File: config.mk
export PLATFORM = ihp-sg13g2
export DESIGN_NAME = mipi_tx_arbiter
export DESIGN_NICKNAME = d
export VERILOG_FILES = /design/src/rtl/mipi_tx_arbiter.sv
export SDC_FILE = /design/constraint.sdc
export NUM_CORES = 1
export LEC_CHECK = 0
export ABC_AREA = 1
export BUFFER_PORTS_ARGS = -buffer_cell sg13g2_buf_2
export CORE_AREA = 20 20 114 117
export DETAILED_ROUTE_END_ITERATION = 7
export DIE_AREA = 0 0 134 137
export PLACE_DENSITY = 0.88
export SLEW_MARGIN = 20
export SYNTH_ARGS = -nofsm -noshare
export SYNTH_HDL_FRONTEND = slang
export SYNTH_SLANG_ARGS = --single-unit
File: constraint.sdc
create_clock -name clk_hs -period 3.3 [get_ports clk_hs]
set_input_delay 0.165 -clock clk_hs [delete_from_list [all_inputs] [get_ports clk_hs]]
set_output_delay 0.165 -clock clk_hs [all_outputs]
set_load 0.02 [all_outputs]
File: src/rtl/mipi_tx_arbiter.sv
// mipi_tx_arbiter: round-robin packet scheduler in front of the MIPI HS serializer.
// Grants one byte-stream source at a time, runs the phy_hs_req/phy_re handshake,
// streams exactly the granted byte count, then holds off for a minimum gap.
module mipi_tx_arbiter #(
    parameter int NUM_SRC    = 2,
    parameter int LEN_W      = 16,
    parameter int GAP_CYCLES = 16,
    parameter int TIMEOUT    = 1024
) (
    input  logic                     clk_hs,
    input  logic                     reset,
    input  logic                     enable,
    input  logic [NUM_SRC-1:0]       src_req,
    input  logic [NUM_SRC*LEN_W-1:0] src_len,
    input  logic [NUM_SRC*8-1:0]     src_data,
    output logic [NUM_SRC-1:0]       src_rd,
    output logic [NUM_SRC-1:0]       src_done,
    output logic                     src_err,
    output logic                     phy_hs_req,
    input  logic                     phy_re,
    output logic [7:0]               phy_data,
    output logic                     busy,
    output logic [2:0]               grant
);

    localparam logic [2:0] ST_IDLE  = 3'd0;
    localparam logic [2:0] ST_REQ   = 3'd1;
    localparam logic [2:0] ST_SOT   = 3'd2;
    localparam logic [2:0] ST_SEND  = 3'd3;
    localparam logic [2:0] ST_DRAIN = 3'd4;
    localparam logic [2:0] ST_GAP   = 3'd5;

    // One counter serves both the REQ timeout and the inter-burst gap.
    localparam int CNT_MAX = (TIMEOUT > GAP_CYCLES) ? TIMEOUT : GAP_CYCLES;
    localparam int CNT_W   = $clog2(CNT_MAX + 1);
    localparam logic [CNT_W-1:0] TMO_LAST = CNT_W'(TIMEOUT - 1);
    localparam logic [CNT_W-1:0] GAP_LAST = CNT_W'(GAP_CYCLES - 1);

    logic [2:0]         r_state;
    logic [2:0]         r_grant;
    logic [LEN_W-1:0]   r_remaining;
    logic [CNT_W-1:0]   r_cnt;
    logic               r_hs_req;
    logic [NUM_SRC-1:0] r_src_done;
    logic               r_src_err;

    logic [LEN_W-1:0]   w_len_arr [0:7];
    logic [7:0]         w_data_arr [0:7];
    logic [7:0]         w_req_eff;
    logic [NUM_SRC-1:0] w_grant_sel;
    logic [NUM_SRC-1:0] w_pick_sel;
    logic               w_found;
    logic [2:0]         w_pick;
    logic [3:0]         w_scan_idx;
    logic               w_consume;

    assign w_consume = (r_state == ST_SEND) && phy_re && r_hs_req;

    // Unpack the flat per-source buses into fixed 8-entry tables addressed by a 3-bit id.
    // A source whose done pulse is showing may still hold src_req this cycle, so it is
    // masked out to avoid re-granting a packet that just finished.
    for (genvar g = 0; g < 8; g++) begin : g_src
        if (g < NUM_SRC) begin : g_used
            assign w_len_arr[g]   = src_len[g*LEN_W +: LEN_W];
            assign w_data_arr[g]  = src_data[g*8 +: 8];
            assign w_req_eff[g]   = src_req[g] & ~r_src_done[g];
            assign w_grant_sel[g] = (r_grant == 3'(g));
            assign w_pick_sel[g]  = (w_pick == 3'(g));
            assign src_rd[g]      = w_consume & w_grant_sel[g];
        end else begin : g_unused
            assign w_len_arr[g]  = '0;
            assign w_data_arr[g] = '0;
            assign w_req_eff[g]  = 1'b0;
        end
    end

    // Round-robin pick: first pending source scanning from grant+1, wrapping.
    always_comb begin
        // NOTE: every variable gets a default before any branch so no path leaves it unassigned (no latch).
        w_found    = 1'b0;
        w_pick     = r_grant;
        w_scan_idx = '0;
        for (int i = 1; i <= NUM_SRC; i++) begin
            w_scan_idx = {1'b0, r_grant} + 4'(i);
            if (w_scan_idx >= 4'(NUM_SRC)) begin
                w_scan_idx = w_scan_idx - 4'(NUM_SRC);
            end
            if (!w_found && w_req_eff[w_scan_idx[2:0]]) begin
                w_found = 1'b1;
                w_pick  = w_scan_idx[2:0];
            end
        end
    end

    // Packet sequencer: grant, PHY handshake, byte streaming, drain and gap.
    always_ff @(posedge clk_hs or posedge reset) begin
        if (reset) begin
            r_state     <= ST_IDLE;
            r_grant     <= 3'(NUM_SRC - 1);
            r_remaining <= '0;
            r_cnt       <= '0;
            r_hs_req    <= 1'b0;
            r_src_done  <= '0;
            r_src_err   <= 1'b0;
        end else begin
            // NOTE: state uses non-blocking assignments so every register sees pre-edge values.
            r_src_done <= '0;
            r_src_err  <= 1'b0;
            case (r_state)
                ST_IDLE: begin
                    if (enable && w_found) begin
                        r_grant     <= w_pick;
                        r_remaining <= w_len_arr[w_pick];
                        r_cnt       <= '0;
                        if (w_len_arr[w_pick] == '0) begin
                            // Empty packet: report completion without touching the PHY.
                            r_src_done <= w_pick_sel;
                        end else begin
                            r_hs_req <= 1'b1;
                            r_state  <= ST_REQ;
                        end
                    end
                end
                ST_REQ: begin
                    if (phy_re) begin
                        r_state <= ST_SOT;
                    end else if (r_cnt == TMO_LAST) begin
                        r_hs_req   <= 1'b0;
                        r_src_done <= w_grant_sel;
                        r_src_err  <= 1'b1;
                        r_cnt      <= '0;
                        r_state    <= ST_GAP;
                    end else begin
                        r_cnt <= r_cnt + CNT_W'(1);
                    end
                end
                ST_SOT: begin
                    // Start-code cycle: no byte consumed.
                    r_state <= ST_SEND;
                end
                ST_SEND: begin
                    if (!phy_re) begin
                        r_hs_req   <= 1'b0;
                        r_src_done <= w_grant_sel;
                        r_src_err  <= 1'b1;
                        r_state    <= ST_DRAIN;
                    end else begin
                        r_remaining <= r_remaining - LEN_W'(1);
                        if (r_remaining == LEN_W'(1)) begin
                            r_hs_req   <= 1'b0;
                            r_src_done <= w_grant_sel;
                            r_state    <= ST_DRAIN;
                        end
                    end
                end
                ST_DRAIN: begin
                    if (!phy_re) begin
                        r_cnt   <= '0;
                        r_state <= ST_GAP;
                    end
                end
                ST_GAP: begin
                    if (r_cnt == GAP_LAST) begin
                        r_cnt   <= '0;
                        r_state <= ST_IDLE;
                    end else begin
                        r_cnt <= r_cnt + CNT_W'(1);
                    end
                end
                default: begin
                    r_hs_req <= 1'b0;
                    r_state  <= ST_IDLE;
                end
            endcase
        end
    end

    assign phy_data   = w_data_arr[r_grant];
    assign phy_hs_req = r_hs_req;
    assign src_done   = r_src_done;
    assign src_err    = r_src_err;
    assign busy       = (r_state != ST_IDLE);
    assign grant      = r_grant;

endmodule

; ---- Word level (Yosys, flattened, before mapping)
; Cells that the tools add are included.
[word_totals]
regBits = 37
input_bits = 54
wordCells = 117
[classes]
bitwise_logic = 9
n_addsub = 6
magnitude_cmp = 6
mux = 52
n_reduce_logical = 18
eq_ne = 19
[op_table]
columns = operator, n
row1 = $mux 16, 4
row2 = $mux 11, 5
row3 = $bmux 16 s3, 1
row4 = $pmux 11 s4, 1
row5 = $mux 3, 12
row6 = $pmux 16 s2, 1
row7 = $bmux 8 s3, 1
row8 = $pmux 3 s6, 1
row9 = $eq 16x1->1 const B, 1
row10 = $logic_not 16->1, 1
row11 = $mux 8, 2
row12 = $sub 16x1->16 const B, 1
row13 = $ne 2x2->1 const B, 7
row14 = $mux 1, 13
row15 = $mux 2, 6
row16 = $reduce_and 6->1, 2
row17 = $add 11x1->11 const B, 1
row18 = $eq 11x10->1 const B, 1
row19 = $eq 11x4->1 const B, 1
row20 = $eq 3x1->1 const B, 3
row21 = $logic_not 3->1, 3
row22 = $ge 4x2->1 const B, 2
row23 = $ge 4x4->1 const B, 2
row24 = $lt 3x4->1 const B, 2
row25 = other kinds (23), 36

; ---- Longest topological paths before layout
; Gate-level depths: netlist (run 1).
[depth]
ltp_word = 17
mapped_depth = 14
ltp_nobuf = 14

; ---- Worst setup path before layout (run 1)
; No wires, ideal clock.
[synth_path]
path_kind = flip-flop to flip-flop
startpoint = reg r_grant[1], in the netlist grant[1]
endpoint = reg r_state[2]
path_slack_ns = 2.031
n_path_buf = 1
path_stages_with_launch = 14
synth_period_minus_slack_ns = 1.269
arrival_ns = 1.151
setup_time_ns = 0.118
cell_sequence = dfrbpq_1 nor2_1 nand2_1 nand2_2 buf_4 nand3_1 nand2_1 nor2_1 nand2_1 nor2_2 nand3_1 nand2_1 nand2_1 nand2_1
[synth_between]
elab_chain_len = 16
[synth_lines]
columns = item, line
row1 = from (decl), 40  ; logic [2:0] r_grant;
row2 = from (signal assigned), 99  ; r_grant <= 3'(NUM_SRC - 1);
row3 = from (signal assigned), 112  ; r_grant <= w_pick;
row4 = $add 3x1->4, 84  ; w_scan_idx = {1'b0, r_grant} + 4'(i);
row5 = $ge 4x2->1 / $sub 3x2->3 (equally long branches), "85, 86"
row6 = $mux 3, 85  ; if (w_scan_idx >= 4'(NUM_SRC)) begin
row7 = $bmux 1 s3, 88  ; if (!w_found && w_req_eff[w_scan_idx[2:0]]) begin
row8 = $mux 1 (not written as such), 88
row9 = $mux 1, 88
row10 = $logic_not 1->1, 88
row11 = $logic_and 1x1->1, 88
row12 = $mux 3, 88
row13 = $not 3->4 (not written as such), 115  ; if (w_len_arr[w_pick] == '0) begin
row14 = $bmux 16 s3, 115
row15 = $mux 16 (not written as such) (2 in series), 115
row16 = $logic_not 16->1, 115
row17 = $ne 2x2->1 (no source line), n/a
row18 = $reduce_and 6->1 (no source line) *, n/a
row19 = to (signal assigned), 120  ; r_state <= ST_REQ;
row20 = to (signal assigned), 126  ; r_state <= ST_SOT;
row21 = to (signal assigned), 132  ; r_state <= ST_GAP;
row22 = to (decl), 39  ; logic [2:0] r_state;
; Mark *: on every way between the ends. The rest lies on a longest branch, timed or not. The select of a mux whose other input is x is not followed.
; A chain may end at the register's enable or synchronous reset.

; ---- Final worst setup path (run 1)
[layout_path]
startpoint = reg r_grant[0], in the netlist grant[0]
endpoint = reg r_state[2]
; Same word-level chain as after synthesis.

==> metrics.md, run 1 <==
| Metric | Value |
|---|---|
| First-pass GRT wire length | 16.1 mm |
| Yosys warns | 1 |
| Via density | 5.70 |
| Number of synthesized register bits | 36 |
| Clock insertion delay at the later pin of the skew report | 0.22 ns |
| Postcts setup bufs | 0 |
| Die X | 134 microns |
| Die area | 18400 sq um |
| Distinct cells, synth | 29 |
| Worst slew margin | 90.5% |
| Critical path fanouts, max | 8 |
| Period utilisation layout | 53.2% |
| RSZ-0062 raised after global routing | false |
| Clock-pin transition on the worst setup and hold timing paths | 0.04 ns |
| Peak supply drop | 0.00392 V |
| Sw frac | 37.2% |
| Core area | 8490 sq um |
| I/O Pins | 72 |
| Crit. End Element | flop |
| Clk root buf | buf_4 |
| Pleak | 211 nW |
| Tap Cells | 0 |
| Final setup viols | 0 |
| Mapped Cells | 379 |
| Synth Flop Type | dfrbpq_1 |
| Yosys top cell by area | dfrbpq_1 |
| Layout Skew | 0.00509 ns |
| Startpoint types | flop |
| Share of the yosys chip area belonging to registers | 37.7% |
| DRT antenna net count | 0 |
| Detailed Route WL | 10.1 mm |
| Worst EP arrival | 1.86 ns |
| Cts bufs inserted | 9 |
| Total GRT Usage | 7.75% |
| Sequential Power Share | 45.3% |
| Clock network power share | 10.8% |
| Total gr overflow | 0 |
| Combinational Power Share | 43.9% |
| DP HPWL | 8.51 mm |
| Final max-slew violation count | 0 |
| Initial antenna violation count | 0 |
| Cell Pwr Density | 344 nW/um^2 |
| Antenna diodes | 0 |
| Area Growth Syn to Fin | 17.3% |
| Share of the synthesized area in the top cell type | 37.7% |
| Largest net degree at the start of global routing | 9 |
| Post_cts resized | 0 |
| Total number of vias | 2691 |
| Max-cap violations | 0 |
| Port Buf Inserts | 70 |
| Cell internal pwr | 1.18 mW |
| Largest cells by area after synthesis | dfrbpq_1, nand2_1, nand3_1 |
| DR pass1 iterations | 4 |
| Top-count cell post-synth | nand2_1 |
| Post-route core utilization | 64.7% |
| Clock Sinks | 36 |
| Final Non-Filler Cells | 472 |
| Syn_nets | 433 |
| Req. time, crit path | 3.41 ns |
| Synth top cells by count | nand2_1, inv_1, nand3_1, nor2_1, o21ai_1 |
| Max-fanout violation count | 0 |
| H-tree levels | 3 |
| Worst Tran Pin Value | 0.239 ns |
| Placer Congestion | 0.592 |
| Avg Inst Size Synth | 12.4 sq um |
| Hold buffer count at CTS | 0 |
| Hold Path Class | input port to flop |
| Register Area | 1760 sq um |
| Outcome | completed |
| Routed length per instance | 21.4 microns |
| Crit path kind | flop to flop |
| Nets | 524 |
| Placed Cells incl. Taps | 459 |
| Fraction of layout cells with a size suffix above 1 | 25.8% |
| 1st-iter DRT viols | 159 |
| Sw Pwr | 0.701 mW |
| Final hold vios | 0 |
| Rows | 24 |
| Multi-input logic area | 2470 sq um |
| Post-layout minimum cycle time | 1.75 ns |
| Fill cells | 471 |
| Initial Util | 55.1% |
| Worst-case clock buffer depth | 2 |
| Vias in the first global route | 2723 |
| CTS tree | built |
| DRC | 0 |
| Fin Setup TNS | 0 ns |
| Cell area after synthesis | 4680 sq um |
| DIE HEIGHT | 137 microns |
| FMAX | 570 MHz |
-- stage by stage --
| stage | instance area, sq um | hold slack, ns | total power, mW | worst slack (ns) |
|---|---|---|---|---|
| finish | 5490 | 0.199 | 1.89 | 1.55 |
| global route | 5490 | 0.213 | 2.01 | 1.39 |
| CTS | 5490 | 0.181 | 1.89 | 1.58 |
| detailed placement | 5340 | 0.288 | 1.68 | 1.59 |
| floorplan | 4680 | 0.267 | 1.45 | 2.03 |
| global placement | 5340 | 0.283 | 1.65 | 1.69 |
-- worst paths after layout --
kind,from,endpoint,slack (ns),cells past startpoint
min in group asynchronous,reset,phy_hs_req$_DFFE_PP0P_,0.42,3
setup reg to reg,grant[0]$_DFFE_PP1P_,r_state[2]$_DFFE_PP0P_,1.55,15
hold / removal,phy_re,src_err$_DFF_PP0_,0.20,4
hold reg to reg,r_remaining[3]$_DFFE_PP0P_,r_remaining[3]$_DFFE_PP0P_,0.30,2
setup / recovery,grant[0]$_DFFE_PP1P_,r_state[2]$_DFFE_PP0P_,1.55,15
max in group asynchronous,reset,r_state[2]$_DFFE_PP0P_,2.61,4
-- final cells by class --
class                      count  area share, %
multi-input combinational    279           45.0
clock buffer                   9           2.38
clock inverter                 4          0.397
sequential                    36           32.1
inverter                      53           5.75
timing repair buffer          90           14.2
tie                            1          0.132
-- worst max-delay path, cell delays in order (launching register included) --
cell	delay [ns]
dfrbpq_1	0.27
nand3_1	0.14
nand2_2	0.05
buf_1	0.15
buf_1	0.15
buf_1	0.15
buf_1	0.17
nand3_1	0.13
nand2_2	0.07
nor2_2	0.04
nand2_1	0.04
nor2_2	0.04
nand3_1	0.06
nand2_1	0.08
nand2_1	0.05
nand2_1	0.05
-- layer usage --
metal | vias to the layer above | part of all wire, % | global-route usage, % | wire length (microns)
Metal5 | - | 0 | 0 | 0
Metal2 | 1213 | 52 | 18.6 | 5240
Metal4 | 0 | 2.7 | 0.225 | 274
Metal1 | 1431 | - | - | -
Metal3 | 47 | 45 | 12.8 | 4580
-- power groups by stage --
stage / sequential (mW) / clock [mW] / combinational, mW
floorplan: 0.849 / 0 / 0.601
global placement: 0.857 / 0 / 0.795
detailed placement: 0.863 / 0 / 0.814
CTS: 0.854 / 0.210 / 0.821
global route: 0.864 / 0.225 / 0.918
finish: 0.855 / 0.203 / 0.828
-- flip-flops by register name, indices dropped and copies added (netlist names) --
name,flops
src_done,2
r_cnt,11
grant,2
src_err,1
phy_hs_req,1
r_state,3
r_remaining,16
-- placed cells by master, fill, tap and decap left out, types with 3 or more instances in the layout --
cell	instances
buf_2	70
nand2_1	64
inv_1	52
nor2_1	42
nand3_1	42
o21ai_1	38
dfrbpq_1	36
buf_1	20
nand2_2	18
a21oi_1	16
nor2_2	16
nor3_1	12
buf_4	9
nand3b_1	4
nand2b_1	4
a21o_1	4
nor2b_1	3
a22oi_1	3
and3_1	3
nor2b_2	3
nor4_1	3
-- logic make-up after synthesis --
family	count (synthesis)	synth area share, %
flip-flops	36	37.7
other	1	0.155
buffers and inverters	63	9.38
AO/OA/AOI/OAI	61	12.2
AND/OR/NAND/NOR	218	40.5
(Power assumes the default switching activity.)
==> run 2: changes to the inputs <==
Clock period 3.3 ns to 1.8 ns, I/O delays scaled along.
==> run 2 against run 1 <==
  * Core utilization grew 0.19 points
  * Largest power group unchanged
  * Highest routed layer unchanged
  * Design area grew 0.30%
  * Maximum frequency grew 14%
==> metrics.md, run 2 (synthesis gave the netlist of run 1 again) <==
| Metric | Value |
|---|---|
| Outcome | completed |
| Crit path kind | flop to flop |
| Top layer in use | Metal4 |
| DR pass1 iterations | 4 (unchanged) |
| Placed Cells incl. Taps | 461 (+0.44%) |
| Clock Sinks | 36 (unchanged) |
| Final max-slew violation count | 0 (unchanged) |
| Worst slew margin | 90.1% (-0.35 points) |
| Pleak | 214 nW (+1.5%) |
| I/O Pins | 72 (unchanged) |
| Post_cts resized | 0 (unchanged) |
| Final Non-Filler Cells | 474 (+0.42%) |
| Critical Path Max Stage Delay | 0.25 ns (-0.02 ns) |
| DP HPWL | 8.82 mm (+3.6%) |
| DIE HEIGHT | 137 microns (unchanged) |
| Worst Tran Pin Value | 0.248 ns (+0.00876 ns) |
| Fraction of layout cells with a size suffix above 1 | 25.9% (+0.10 points) |
| Clock insertion delay at the later pin of the skew report | 0.22 ns (about the same) |
| Req. time, crit path | 1.90 ns (-1.51 ns) |
| 1st-iter DRT viols | 151 (-5.0%) |
| Initial Util | 55.1% (unchanged) |
| Placer Congestion | 0.585 (-1.2%) |
| DRT antenna net count | 0 (unchanged) |
| Tap Cells | 0 (unchanged) |
| Nets | 526 (+0.38%) |
| Rows | 24 (unchanged) |
| Final setup viols | 0 (unchanged) |
| Fin Setup TNS | 0 ns (unchanged) |
| Most common cell after layout, fill and taps aside | buf_2 |
| Layout Skew | 0.00618 ns (+0.00109 ns) |
| Most frequent CP cell | nand2_1 |
| Hold Path Class | input port to flop |
| Startpoint types | flop |
| RSZ-0062 raised after global routing | false |
| Antenna diodes | 0 (unchanged) |
| Port Buf Inserts | 70 (unchanged) |
| Max-cap violations | 0 (unchanged) |
| DRC | 0 (unchanged) |
| Max-fanout violation count | 0 (unchanged) |
| FMAX | 652 MHz (+14%) |
| Routed length per instance | 22.2 microns (+3.6%) |
| Final instance area | 5510 sq um (+0.30%) |
| Detailed Route WL | 10.5 mm (+4.1%) |
| Worst EP arrival | 1.64 ns (-0.22 ns) |
| Critical path fanouts, max | 8 (unchanged) |
| Largest regs | r_remaining (16), r_cnt (11), r_state (3) |
| Max reg flops | 16 (unchanged) |
| Post-DP Area | 5350 sq um (+0.31%) |
| Total number of vias | 2754 (+2.3%) |
| Die X | 134 microns (unchanged) |
| Metal4 WL | 461 microns (+68%) |
| Post-layout minimum cycle time | 1.53 ns (-0.219 ns) |
| H-tree levels | 3 (unchanged) |
| Die area | 18400 sq um (unchanged) |
| Most flops, register | r_remaining |
| Clock-pin transition on the worst setup and hold timing paths | 0.04 ns (about the same) |
| Clk root buf | buf_4 |
| Area Growth Syn to Fin | 17.6% |
| Postcts setup bufs | 0 (unchanged) |
| Via density | 5.81 (+1.9%) |
| Hold buffer count at CTS | 0 (unchanged) |
| Core area | 8490 sq um (unchanged) |
| Cts bufs inserted | 9 (unchanged) |
| WL Metal2 | 5.39 mm (+2.8%) |
| Metal3 WL | 4.66 mm (+1.6%) |
| Vias in the first global route | 2771 (+1.8%) |
| Crit. End Element | flop |
| Crit-path cells | nand3_1 -> nand2_2 -> buf_1 -> buf_1 -> nand3_1 -> nand2_1 -> nor2_2 -> nand2_2 -> nor2_2 -> nand3_1 -> nand2_1 -> nand2_1 -> nand2_1 |
| Cell Pwr Density | 632 nW/um^2 (+84%) |
| Worst-case clock buffer depth | 2 (unchanged) |
| Final hold vios | 0 (unchanged) |
| Largest net degree at the start of global routing | 9 (unchanged) |
| Period utilisation layout | 85.3% (+32 points) |
| Peak supply drop | 0.00926 V (+140%) |
| Pwr Total | 3.48 mW (+84%) |
| Slowest CP cell | dfrbpq_1 |
| Total gr overflow | 0 (unchanged) |
| Most frequent cells in the layout | buf_2, nand2_1, inv_1 |
| CTS tree | built |
| First-pass GRT wire length | 16.5 mm (+2.2%) |
| Total GRT Usage | 8.00% (+0.25 points) |
| Initial antenna violation count | 0 (unchanged) |
-- run 2: changes by cell type in the layout (fill, tap and decap cells not counted) --
cell and change:
buf_1 +1, buf_2 +1
-- run 2: path summary, 6_finish.rpt --
kind | from | end | slack, ns | cells past startpoint
max | grant[0]$_DFFE_PP1P_ | r_state[2]$_DFFE_PP0P_ | 0.27 | 13
min | phy_re | src_err$_DFF_PP0_ | 0.12 | 4
max reg2reg | grant[0]$_DFFE_PP1P_ | r_state[2]$_DFFE_PP0P_ | 0.27 | 13
min reg2reg | r_remaining[3]$_DFFE_PP0P_ | r_remaining[3]$_DFFE_PP0P_ | 0.30 | 2
max in group asynchronous | reset | r_state[0]$_DFFE_PP0P_ | 1.16 | 4
min in group asynchronous | reset | r_remaining[9]$_DFFE_PP0P_ | 0.18 | 2
-- run 2: critical path, delay by kind of cell, from the launching register on --
| family | cells | cell delay (ns) |
|---|---|---|
| simple gates | 11 | 0.85 |
| buf+inv | 2 | 0.31 |
| flops | 1 | 0.25 |
-- run 2: power by group --
group	internal [mW]	total, mW	switching, mW
clock network	0.190	0.375	0.185
registers	1.45	1.56	0.115
logic	0.541	1.54	1.00
total	2.18	3.48	1.30
-- run 2: stage by stage --
step / hold slack (ns) / util [%] / setup WS, ns
floorplan: 0.236 / - / 0.531
global placement: 0.285 / 63.1 / 0.421
detailed placement: 0.283 / 63.1 / 0.294
CTS: 0.103 / 64.9 / 0.277
global route: 0.111 / 64.9 / 0.145
finish: 0.121 / 64.9 / 0.265
-- run 2: final cells by class --
| type | instances | area (sq um) |
|---|---|---|
| repair buffers | 92 | 797 |
| inverters | 53 | 316 |
| fillers | 466 | 2980 |
| tie cells | 1 | 7.26 |
| flip-flops and latches | 36 | 1760 |
| clock inverters | 4 | 21.8 |
| multi-input cells | 279 | 2470 |
| clock buffers | 9 | 131 |
-- run 2: metal layers --
metal   global-route usage, %  vias up
Metal5                      0        -
Metal4                  0.100        0
Metal3                   12.9       71
Metal2                   19.7     1242
Metal1                      -     1441
